File: src/rtl/cpu_types_pkg.sv
// rtl/cpu_types_pkg.sv - shared CPU types: register index, scoreboard entry, halt state
package cpu_types_pkg;

  localparam int REG_BITS = 5;

  typedef logic [REG_BITS-1:0] regbits_t;

  typedef struct packed {
    logic     valid;
    logic     wen;
    logic     load;
    regbits_t wsel;
  } sb_entry_t;

  typedef enum logic [1:0] {
    ST_RUN,
    ST_DRAIN,
    ST_HALTED
  } halt_state_t;

  // True when entry e will write architectural register r (r0 never counts).
  function automatic logic entry_writes(sb_entry_t e, regbits_t r);
    return e.valid && e.wen && (e.wsel == r) && (r != '0);
  endfunction

endpackage

File: src/rtl/fwd_match.sv
// rtl/fwd_match.sv - youngest-producer priority matcher for one source operand
module fwd_match
  import cpu_types_pkg::*;
#(
  parameter int DEPTH      = 3,
  parameter int LOAD_STAGE = 1,
  parameter int FSW        = $clog2(DEPTH + 1)
) (
  input  sb_entry_t [DEPTH-1:0] ents,
  input  regbits_t              src,
  output logic [FSW-1:0]        fsel,
  output logic                  load_use
);

  // Walk oldest to youngest so the youngest matching entry has the last word.
  always_comb begin
    fsel     = '0;
    load_use = 1'b0;
    for (int k = DEPTH - 1; k >= 0; k--) begin
      if (entry_writes(ents[k], src)) begin
        if (ents[k].load && (k < LOAD_STAGE)) begin
          fsel     = '0;
          load_use = 1'b1;
        end else begin
          fsel     = FSW'(k + 1);
          load_use = 1'b0;
        end
      end
    end
  end

endmodule

File: src/rtl/pipeline_scoreboard.sv
// rtl/pipeline_scoreboard.sv - in-flight write tracking, forwarding select, load-use stall and halt drain
module pipeline_scoreboard
  import cpu_types_pkg::*;
#(
  parameter int DEPTH      = 3,
  parameter int LOAD_STAGE = 1,
  parameter int NREGS      = 32
) (
  input  logic                        CLK,
  input  logic                        RST,
  input  logic                        adv,
  input  logic                        d_valid,
  input  regbits_t                    d_rs,
  input  regbits_t                    d_rt,
  input  logic                        d_wen,
  input  logic                        d_load,
  input  logic                        d_halt,
  input  regbits_t                    d_wsel,
  input  logic                        flush,
  output logic                        stall,
  output logic [$clog2(DEPTH+1)-1:0]  fsel_a,
  output logic [$clog2(DEPTH+1)-1:0]  fsel_b,
  output logic [NREGS-1:0]            busy,
  output logic                        halted
);

  localparam int FSW = $clog2(DEPTH + 1);

  sb_entry_t [DEPTH-1:0] ent_q, ent_d;
  halt_state_t           state_q, state_d;
  sb_entry_t             new_ent;
  logic                  lu_a, lu_b;
  logic                  accept;
  logic                  any_next_valid;

  fwd_match #(.DEPTH(DEPTH), .LOAD_STAGE(LOAD_STAGE), .FSW(FSW)) u_match_rs (
    .ents     (ent_q),
    .src      (d_rs),
    .fsel     (fsel_a),
    .load_use (lu_a)
  );

  fwd_match #(.DEPTH(DEPTH), .LOAD_STAGE(LOAD_STAGE), .FSW(FSW)) u_match_rt (
    .ents     (ent_q),
    .src      (d_rt),
    .fsel     (fsel_b),
    .load_use (lu_b)
  );

  // Outside RUN nothing may issue, so any real decode instruction is held.
  always_comb begin
    stall = 1'b0;
    if (state_q != ST_RUN) stall = d_valid;
    else                   stall = d_valid & (lu_a | lu_b);
  end

  assign accept = d_valid & ~flush & ~stall & (state_q == ST_RUN);

  always_comb begin
    new_ent = '0;
    if (accept) begin
      new_ent.valid = 1'b1;
      new_ent.wen   = d_wen;
      new_ent.load  = d_load;
      new_ent.wsel  = d_wsel;
    end
  end

  always_comb begin
    ent_d = ent_q;
    if (adv) begin
      ent_d[0] = new_ent;
      for (int k = 1; k < DEPTH; k++) ent_d[k] = ent_q[k-1];
    end
  end

  always_comb begin
    any_next_valid = 1'b0;
    for (int k = 0; k < DEPTH; k++) any_next_valid = any_next_valid | ent_d[k].valid;
  end

  // Drain completion looks at the post-update entries so HALTED lands on the
  // same edge that retires the HALT itself.
  always_comb begin
    state_d = state_q;
    case (state_q)
      ST_RUN:    if (adv && accept && d_halt) state_d = ST_DRAIN;
      ST_DRAIN:  if (!any_next_valid)        state_d = ST_HALTED;
      ST_HALTED: state_d = ST_HALTED;
      default:   state_d = ST_RUN;
    endcase
  end

  always_ff @(posedge CLK) begin
    if (RST) begin
      ent_q   <= '0;
      state_q <= ST_RUN;
    end else begin
      ent_q   <= ent_d;
      state_q <= state_d;
    end
  end

  always_comb begin
    busy = '0;
    for (int k = 0; k < DEPTH; k++) begin
      if (ent_q[k].valid && ent_q[k].wen) busy[ent_q[k].wsel] = 1'b1;
    end
    busy[0] = 1'b0;
  end

  assign halted = (state_q == ST_HALTED);

endmodule

File: config.mk
export PLATFORM = ihp-sg13g2
export DESIGN_NAME = pipeline_scoreboard
export DESIGN_NICKNAME = d
export VERILOG_FILES = /design/src/rtl/cpu_types_pkg.sv /design/src/rtl/fwd_match.sv /design/src/rtl/pipeline_scoreboard.sv
export SDC_FILE = /design/constraint.sdc
export NUM_CORES = 1
export LEC_CHECK = 0
export ABC_AREA = 0
export BUFFER_PORTS_ARGS = -buffer_cell sg13g2_buf_2
export CAP_MARGIN = 10
export CORE_ASPECT_RATIO = 1.4
export CORE_UTILIZATION = 50
export CTS_CLUSTER_SIZE = 6
export DETAILED_ROUTE_END_ITERATION = 16
export HOLD_SLACK_MARGIN = 0.15
export PLACE_DENSITY = 0.75
export SETUP_SLACK_MARGIN = 0.1
export SLEW_MARGIN = 20
export SYNTH_ARGS = -nofsm -noshare
export SYNTH_HDL_FRONTEND = slang
export SYNTH_SLANG_ARGS = --single-unit
File: constraint.sdc
create_clock -name CLK -period 1.6 [get_ports CLK]
set_clock_uncertainty 0.2 [all_clocks]
set_input_delay 0.16 -clock CLK [delete_from_list [all_inputs] [get_ports CLK]]
set_output_delay 0.16 -clock CLK [all_outputs]
set_load 0.1 [all_outputs]
## Word-level counts from Yosys, hierarchy flattened

Index checks and enable logic that the tools add are counted.

- Magnitude comparators: 6
- Equality and inequality tests: 10
- Muxes and demuxes: 25
- Bitwise gates (word level): 11
- Reduce and logical (&&, ||, !) cells: 25

Operators with widths:

| cell | number |
|---|---|
| 2-to-1 mux 32 bit | 3 |
| OR 32 bit | 2 |
| equality test 5 bit | 6 |
| 2-to-1 mux 24 bit | 1 |
| logical AND 1 bit | 20 |
| less-than comparator 5 x 6 -> 1 bit, second input constant | 3 |
| 2-to-1 mux 2 bit | 8 |
| demux 1 bit (select 5 bit) | 3 |
| >= comparator 5 x 1 -> 1 bit, second input constant | 3 |
| nonzero test 5 bit | 2 |
| 2-to-1 mux 1 bit | 8 |
| 2-to-1 mux 8 bit | 1 |
| case mux 2 bit (3 select lines) | 1 |
| bitwise AND 1 bit | 4 |
| OR 1 bit | 3 |
| equality test 2 x 1 -> 1 bit, second input constant | 1 |
| equality test 2 bit, second input constant | 1 |
| logical NOT 2 bit | 1 |
| inequality test 2 x 1 -> 1 bit, second input constant | 1 |
| inequality test 2 bit, second input constant | 1 |
| NOT 1 bit | 2 |
| AND reduction 2 bit | 1 |
| nonzero test 2 bit | 1 |

- Register bits after elaboration: 26
- Bits of input ports: 23
- Output and inout port bits: 38
- Logic and storage cells: 90

## Logic depth before layout (Yosys ltp)

Gate-level depths: netlist (run 1).

- Depth after elaboration: 16
- Mapped depth: 6
- Gate-level depth less buffers: 5

## Cells and area by module

From an unflattened synthesis (run 1), not the netlist that was laid out.

- Cell total of the unflattened synthesis: 317
- Area, all modules: 4,146.3 um^2

Modules (own cells, without submodules):

| module | instances | cells an instance | area an instance (um^2) | sequential area each (um^2) |
|---|---|---|---|---|
| pipeline_scoreboard | 1 | 243 | 3,271.7 | 1,273.7 |
| fwd_match | 2 | 37 | 437.3 | 0.0 |

## Worst setup path after synthesis (run 1)

No wires, ideal clock.

- Path kind: register to output
- Start point: register ent_q[8] in the netlist's numbering
- End point: output busy[17]
- Data arrival time: 1.466 ns
- Data required time: 1.240 ns
- Path slack: -0.226 ns
- Cell stages (with the launch flop): 6
- Path buffers: 1
- Cells stage by stage: dfrbpq_1 > buf_1 > inv_1 > nor3_1 > inv_1 > o21ai_1

- Longest elaborated chain between the ends: 8
- Elaborated cells on any way between the ends: 9
- Classes of those cells: order compare (2); mux (4); bitwise (2); reduce/logical (1)

RTL lines:

| what | RTL line | text |
|---|---|---|
| start, declared | pipeline_scoreboard.sv:29 | `sb_entry_t [DEPTH-1:0] ent_q, ent_d;` |
| start signal, assigned | pipeline_scoreboard.sv:99 | `ent_q <= ent_d;` |
| less-than comparator 5 x 6 -> 1 bit (not written as such) / >= comparator 5 x 1 -> 1 bit (equally long branches) | pipeline_scoreboard.sv:107 | `if (ent_q[k].valid && ent_q[k].wen) busy[ent_q[k].wsel] = 1'b1;` |
| logical AND 1 bit (not written as such) | pipeline_scoreboard.sv:107 |  |
| 2-to-1 mux 1 bit (not written as such) | pipeline_scoreboard.sv:107 |  |
| demux 1 bit (select 5 bit) (*) | pipeline_scoreboard.sv:107 |  |
| OR 32 bit (no line) (*) | n/a |  |
| 2-to-1 mux 32 bit (*) | pipeline_scoreboard.sv:107 |  |
| OR 32 bit (no line) | n/a |  |
| 2-to-1 mux 32 bit (*) | pipeline_scoreboard.sv:107 |  |
| end, declared | pipeline_scoreboard.sv:23 | `output logic [NREGS-1:0] busy,` |

Every way passes the cells marked *; elsewhere a longest branch is shown, timed or not.

## Worst setup path after layout (run 1)

- Start point: register ent_q[9] in the netlist's numbering
- End point: output fsel_a[0]

- Longest elaborated chain between the ends: 5

RTL lines:

| what | RTL line | text |
|---|---|---|
| equality test 5 bit | cpu_types_pkg.sv:23 | `return e.valid && e.wen && (e.wsel == r) && (r != '0);` |
| logical AND 1 bit (2 in series) | cpu_types_pkg.sv:23 |  |
| 2-to-1 mux 2 bit (2 in series) | fwd_match.sv:20 | `if (entry_writes(ents[k], src)) begin` |
| end, declared | pipeline_scoreboard.sv:21 | `output logic [$clog2(DEPTH+1)-1:0] fsel_a,` |

Every way passes these cells.

==> results.tsv, run 1 <==
metric	value	unit
critPathLaunchType	flop	
pwr_density_cell	194	nW/um^2
port_buffers	59	
cts.path.max_buffers	2	
coreArea	7690	um^2
cp_data_arrival_time	1330	ps
place_area	5000	um^2
synth_top_cells_by_count	nand2_1, o21ai_1, a22oi_1, dfrbpq_1, xor2_1	
avgSynthCellArea	12.4	um^2
overflow	0	
die-area	15600	um^2
ys_ff_latch	24	
grt_pass1_wl	18.3	mm
pin_count	61	
worst_pin_slew	339	ps
wl_per_cell	27.4	um
synthDistinctLibCells	28	
antenna_found_initial	0	
synth_top_flop_cell	dfrbpq_1	
cp_slowest_cell	dfrbpq_2	
route.metal4.wl	2.26	mm
worstSetupPathType	flop to output port	
yosys.area.top_type	dfrbpq_1	
r2r_slack	170	ps
clk_latency	200	ps
cp_cell_sequence	xor2_1 -> nor4_2 -> nand4_1 -> buf_1 -> nand3b_1 -> o21ai_1 -> buf_8	
grt_pass1_vias	2712	
holdWs	160	ps
crit_family	simple AND/OR/NAND/NOR gates	
clkTransAtPathRegs	50	ps
drive_gt1_frac	0.331	
relSlewSlack	0.865	
chipHeight	141	um
remaining_drc_errors	0	
setup_viol	8	
fillers	258	
areaGrowthSynthToFinish	62.3	%
worstPathRequired	1240	ps
gp_congestion	0.486	
ir_drop	0.00372	V
antenna_cells	0	
h-tree-depth	2	
nWellTaps	0	
drt-vias-per-instance	6.53	
drt-initial-drc-count	355	
fin_crit	1690	ps
grt_start_max_net_pins	9	
cap_violations	0	
routed.top_layer	Metal5	
min-delay-path-class	flop to flop	
max_stage_delay	220	ps
root_buffer	buf_4	
synth_top_cells_by_area	dfrbpq_1, o21ai_1, nand2_1, a22oi_1, xor2_1	
start_util	0.523	
min_period_over_period	1.06	
core.rowCount	27	
slew_violations	0	
drv_fanout	0	
violations	negative setup slack	
rsz0062_at_grt	yes	
synth_most_common_cell	nand2_1	
path_buf_inv	2	
pre_cts_ws	57.4	ps
yosysWarnings	1	
ys_seq_area_frac	0.292	
worst_slack	-90.2	ps
grtUsageTotal	0.106	
tritoncts	built	
fmax	0.592	GHz
numCtsBuffers	5	
cp_max_fo	4	
power_leakage	0.150	uW
synth_top_area_frac	0.292	
nNetsFinal	505	
vias	3156	
wl_metal3	4.32	mm
hpwl	8.61	mm
critPathCaptureType	output port	
final_cell_area	6530	um^2
postRouteAntennaNets	0	
status	finished, violations left	
cts.sinks	24	
finalPower	1260	uW
drt_first_pass_iters	5	
drt_wl_total	13.3	mm
metal2_length	6.67	mm
syn-cell-area	4020	um^2
die_w	111	um
syn_inst	324	
hold_viol	0	
-- flip-flops by register name, indices dropped and copies added (netlist names) --
name and count:
ent_q 22, state_q 2
-- cells in the final DEF (no fill, tap or decap), types with 2 or more instances in the layout --
| cell | count |
|---|---|
| nand2_2 | 10 |
| dfrbpq_1 | 3 |
| nor2_2 | 7 |
| nand2b_1 | 15 |
| nand4_1 | 4 |
| or2_1 | 3 |
| nor2_1 | 7 |
| and3_2 | 3 |
| buf_8 | 39 |
| o21ai_1 | 41 |
| dfrbpq_2 | 21 |
| xnor2_1 | 6 |
| nor3_1 | 4 |
| tiehi | 24 |
| dlygate4sd3_1 | 20 |
| nor2b_2 | 3 |
| a21oi_1 | 15 |
| nor3_2 | 10 |
| and2_2 | 3 |
| a221oi_1 | 2 |
| a22oi_1 | 32 |
| nand2_1 | 40 |
| and2_1 | 2 |
| and3_1 | 4 |
| nor4_2 | 6 |
| inv_4 | 5 |
| inv_2 | 2 |
| a21oi_2 | 2 |
| buf_2 | 31 |
| inv_1 | 9 |
| nand3b_1 | 3 |
| nor4_1 | 3 |
| buf_4 | 12 |
| buf_1 | 53 |
| xor2_1 | 22 |
| buf_16 | 4 |
| nor2b_1 | 5 |
| nand3_1 | 5 |
-- final timing paths --
path,to,start,cells past startpoint
worst max-delay path,fsel_a[0],ent_q[9],7
worst min-delay path,ent_q[4],ent_q[4],2
worst max register to register,ent_q[2],ent_q[2],7
worst min register to register,ent_q[4],ent_q[4],2
-- worst reg2reg max path: stages (launching register included) --
cell and delay (ps):
dfrbpq_2 220, xor2_1 120, nor4_2 220, a22oi_1 140, buf_1 100, nor2_2 90, buf_1 130, o21ai_1 80
-- repair_timing --
action	CTS	global route
setup endpoints to repair	36	37
resized for setup	93	35
pin swaps	24	38
endpoints found under the hold margin	24	0
setup buffers	27	18
hold buffers	20	0
-- stage by stage --
| step | util | setup TNS, ps | std cells |
|---|---|---|---|
| 2_1_floorplan | - | -1190 | 347 |
| 3_3_place_gp | 0.649 | 0 | 410 |
| 3_5_place_dp | 0.649 | 0 | 410 |
| 4_1_cts | 0.807 | -126 | 465 |
| 5_1_grt | 0.849 | -1510 | 483 |
| 6_report | 0.849 | -366 | 483 |
-- cells by family (layout without fill, tap and decap cells) --
family	Yosys count	after routing	synth area share
compound gates	92	92	0.224
xor+xnor	28	28	0.101
simple gates	139	139	0.306
other cells	2	25	0.00361
buf+inv	39	175	0.0731
flops	24	24	0.292
-- cell type report --
type | instances | area, um^2 | area share
Tie cell | 25 | 181 | 0.0278
Inverter | 16 | 118 | 0.0181
Multi-Input combinational cell | 259 | 2750 | 0.421
Timing Repair Buffer | 151 | 2170 | 0.333
Clock buffer | 8 | 94.3 | 0.0144
Sequential cell | 24 | 1210 | 0.186
-- report_power, final --
part,switching [uW],total [uW],internal [uW]
sequential,8.34,832,824
combinational,81.9,154,72.1
clock,141,278,137
-- routing by layer --
metal,track usage,up-vias
Metal3,0.118,307
Metal2,0.325,1407
Metal5,0,-
Metal4,0.0102,2
Metal1,-,1440
Power figures use the tool's default switching activity.
==> inputs of run 2 (changes only) <==
Settings changed: BUFFER_PORTS_ARGS -buffer_cell sg13g2_buf_2 to -buffer_cell sg13g2_buf_4, MAX_ROUTING_LAYER from default to Metal4, SETUP_SLACK_MARGIN 0.1 to 0.4.
==> results.tsv, run 2 (synthesis results as in run 1) <==
metric	value	unit	change
ir_drop	0.00340	V	-8.6%
top_register	ent_q		
relSlewSlack	0.874		+0.00928
cap_violations	0		unchanged
status	finished, violations left		
final_common_cell	buf_8		
fin_crit	1650	ps	-35.8 ps
critPathCaptureType	output port		
fmax	0.604	GHz	+2.2%
worstSetupPathType	flop to output port		
postRouteAntennaNets	0		unchanged
drt_wl_total	14.2	mm	+7.3%
antenna_found_initial	0		unchanged
cp_common_cell	buf_8		
cts.path.max_buffers	2		unchanged
cp_max_fo	5		+1
nWellTaps	0		unchanged
power_leakage	0.142	uW	-5.1%
drt-initial-drc-count	511		+44%
violations	negative setup slack		
clk_latency	200	ps	about the same
drv_fanout	0		unchanged
critPathLaunchType	flop		
tritoncts	built		
coreArea	7690	um^2	unchanged
hold_viol	0		unchanged
pre_cts_ws	107	ps	+49.9 ps
die_w	111	um	unchanged
clkTransAtPathRegs	50	ps	about the same
worst_pin_slew	315	ps	-23.3 ps
areaGrowthSynthToFinish	67.2	%	
vias	3228		+2.3%
slew_violations	0		unchanged
cp_data_arrival_time	1290	ps	-40 ps
chipHeight	141	um	unchanged
crit_family	buffers and inverters		
grt_start_max_net_pins	9		unchanged
die-area	15600	um^2	unchanged
rsz0062_at_grt	yes		
numCtsBuffers	5		unchanged
antenna_cells	0		unchanged
cp_cell_sequence	buf_4 -> buf_8 -> buf_16 -> buf_8 -> nor3_2 -> a22oi_1 -> o21ai_1 -> buf_8		
grt_pass1_vias	2765		+2.0%
drt-vias-per-instance	6.73		+2.9%
h-tree-depth	2		unchanged
min_period_over_period	1.03		-0.0224
path_buf_inv	5		+3
worst_slack	-54.4	ps	+35.8 ps
port_buffers	59		unchanged
min-delay-path-class	input pin to flop		
holdWs	46.0	ps	-114 ps
drt_first_pass_iters	5		unchanged
max_stage_delay	210	ps	about the same
pin_count	61		unchanged
wl_per_cell	29.6	um	+8.0%
hpwl	8.43	mm	-2.1%
cts.sinks	24		unchanged
pwr_density_cell	191	nW/um^2	-1.2%
grtUsageTotal	0.152		+0.0463
start_util	0.523		unchanged
setup_viol	15		+7
mostFrequentLayoutCells	buf_8, buf_1, o21ai_1, nand2_1, buf_4		
overflow	0		unchanged
nNetsFinal	502		-0.59%
cp_slowest_cell	dfrbpq_2		
grt_pass1_wl	18.7	mm	+2.2%
root_buffer	buf_4		
core.rowCount	27		unchanged
reg_top3	ent_q x22, state_q x2		
drive_gt1_frac	0.371		+0.0396
gp_congestion	0.627		+29%
worstPathRequired	1240	ps	about the same
largest_register_ffs	22		unchanged
remaining_drc_errors	0		unchanged
[run 2: through the flow]
step	TNS, ps	utilization	cell area [um^2]	cells	total power [uW]
finish	-362	0.875	6730	480	1290
global placement	0	0.667	5130	407	966
CTS	0	0.840	6460	467	1270
global route	-1800	0.875	6730	480	1320
detailed placement	0	0.667	5130	407	967
floorplan	-1190	-	4430	347	915
[run 2: path summary, 6_finish.rpt]
path	startpoint	to	slack (ps)	cells after the start
hold reg to reg	ent_q[5]	ent_q[5]	160	2
setup / recovery	ent_q[19]	busy[16]	-50	8
hold / removal	d_valid	state_q[0]	50	4
setup reg to reg	ent_q[1]	ent_q[1]	180	8
[run 2: per-layer routing]
metal	GRT usage	wire length, um	vias up
Metal1	-	-	1436
Metal5	-	0	-
Metal4	0.0130	2180	0
Metal3	0.129	5050	329
Metal2	0.321	7000	1463
[run 2: final cells by class]
class	count	area, um^2
Sequential cell	24	1210
Timing Repair Buffer	148	2320
Multi-Input combinational cell	259	2790
Tie cell	25	181
Fill cell	249	962
Inverter	16	131
Clock buffer	8	94.3
[run 2: what timing repair did]
| item | 4_1_cts | 5_1_grt |
|---|---|---|
| endpoints found under the setup margin | 45 | 57 |
| setup buffers | 40 | 13 |
| hold endpoints to repair | 24 | 23 |
| hold buffers | 12 | 2 |
| pin swaps | 42 | 26 |
| resized for setup | 104 | 21 |
[run 2: report_power, final]
group | internal (uW) | total (uW) | switching [uW]
combinational | 87.5 | 176 | 88.5
clock | 137 | 280 | 143
sequential | 823 | 832 | 8.27
[run 2: worst min-delay path: stages]
cell	delay, ps
buf_4	60
and3_1	80
nand2_1	40
o21ai_1	60
==> inputs of run 3 (changes only) <==
Settings changed: CAP_MARGIN 10 to default, CORE_UTILIZATION 50 to 40, PLACE_DENSITY 0.75 to default.
==> results.tsv, run 3 (synthesis results as in run 1) <==
metric	value	unit	change
status	finished clean		
critPathCaptureType	output port		
worstPathRequired	1240	ps	about the same
cp_cell_sequence	buf_1 -> xor2_1 -> nor4_2 -> nand4_1 -> nand3b_1 -> o21ai_1 -> buf_8		
overflow	0		unchanged
tritoncts	built		
max_stage_delay	200	ps	about the same
top_register	ent_q		
root_buffer	buf_4		
nNetsFinal	496		-1.2%
setup_viol	0		-15
holdWs	61.1	ps	+15.0 ps
ir_drop	0.00283	V	-17%
reg2reg_from	ent_q[2]		
start_util	0.407		-0.117
chipHeight	154	um	+8.9%
postRouteAntennaNets	0		unchanged
final_common_cell	buf_8		
hpwl	9.08	mm	+7.8%
hp-start	d_valid		
drv_fanout	0		unchanged
metal4_usage	0.0113		-0.00174
cap_violations	0		unchanged
clk_latency	190	ps	about the same
grtUsageTotal	0.120		-0.0322
gp_congestion	0.612		-2.5%
port_buffers	59		unchanged
drt-initial-drc-count	297		-42%
largest_register_ffs	22		unchanged
grt_use_metal3	0.106		-0.0239
pwr_density_cell	192	nW/um^2	+0.46%
critPathLaunchType	flop		
crit_family	simple AND/OR/NAND/NOR gates		
clkTransAtPathRegs	50	ps	about the same
drt_first_pass_iters	4		-1
cp-startpoint	ent_q[16]		
drt-vias-per-instance	6.08		-9.7%
coreArea	9900	um^2	+29%
drt_wl_total	12.0	mm	-16%
grtUsagemetal2	0.246		-0.0749
hold_viol	0		unchanged
grt_pass1_vias	2754		-0.40%
grt_start_max_net_pins	9		unchanged
relSlewSlack	0.868		-0.00619
antenna_found_initial	0		unchanged
cts.path.max_buffers	2		unchanged
pin_count	61		unchanged
power_leakage	0.269	uW	+90%
worstSetupPathType	flop to output port		
wl_per_cell	25.3	um	-15%
h-tree-depth	2		unchanged
mostFrequentLayoutCells	buf_8, o21ai_1, buf_1, nand2_1, buf_4		
die_w	120	um	+8.1%
final_core_util	0.669		-0.206
worst_pin_slew	331	ps	+15.5 ps
path_buf_inv	2		-3
fmax	0.630	GHz	+4.2%
die-area	18400	um^2	+18%
cp_data_arrival_time	1230	ps	-60 ps
core.rowCount	31		+15%
fin_tns_setup	0	ps	+362 ps
min_period_over_period	0.993		-0.0414
rsz0062_at_grt	yes		
numCtsBuffers	5		unchanged
slew_violations	0		unchanged
grt-busiest-layer	Metal2		
cts.sinks	24		unchanged
nWellTaps	0		unchanged
vias	2880		-11%
grt_pass1_wl	18.1	mm	-3.4%
cp_max_fo	3		-2
reg_top3	ent_q x22, state_q x2		
fin_crit	1590	ps	-66.3 ps
drive_gt1_frac	0.369		-0.00164
min-delay-path-class	input pin to flop		
remaining_drc_errors	0		unchanged
antenna_cells	0		unchanged
areaGrowthSynthToFinish	64.7	%	
cp_slowest_cell	dfrbpq_2		
## run 3: area by class of cell
class / instances / area [um^2]
clock buffers: 8 / 94.3
fillers: 501 / 3270
inverters: 16 / 120
multi-input cells: 259 / 2770
flip-flops and latches: 24 / 1210
tie cells: 25 / 181
repair buffers: 142 / 2240
## run 3: worst reg2reg max path, stage delays in order, from the launching register on
cell,delay (ps)
dfrbpq_2,220
xor2_1,130
nor4_2,210
a22oi_1,130
buf_1,100
buf_1,70
nor2_2,80
buf_8,100
o21ai_1,70
## run 3: worst paths after layout
check | end | slack [ps] | cells past startpoint
setup / recovery | fsel_b[0] | 10 | 7
hold / removal | state_q[0] | 60 | 4
hold reg to reg | ent_q[5] | 170 | 2
setup reg to reg | ent_q[2] | 170 | 8
## run 3: layer usage
layer	up-vias	wire [um]
Metal1	1420	-
Metal3	154	4000
Metal5	-	0
Metal2	1306	6780
Metal4	0	1220
## run 3: report_power, final
part	total, uW	switching (uW)	internal, uW
clock	271	134	136
combinational	170	82.1	88.2
sequential	833	8.25	824
total	1270	224	1050
## run 3: timing repair
item | 4_1_cts | 5_1_grt
hold endpoints to repair | 24 | 11
pin swaps | 34 | 38
setup buffers | 33 | 11
hold buffers | 13 | 1
gates resized for setup | 80 | 39
endpoints found under the setup margin | 45 | 57
## run 3: stage by stage
step | worst slack (ps) | total power [uW] | std cells | instance area [um^2]
finish | 11.9 | 1270 | 474 | 6630
global route | -68.5 | 1320 | 474 | 6630
CTS | 13.1 | 1270 | 463 | 6250
detailed placement | 86.8 | 970 | 409 | 5150
global placement | 82.6 | 969 | 409 | 5150
floorplan | -211 | 915 | 347 | 4430
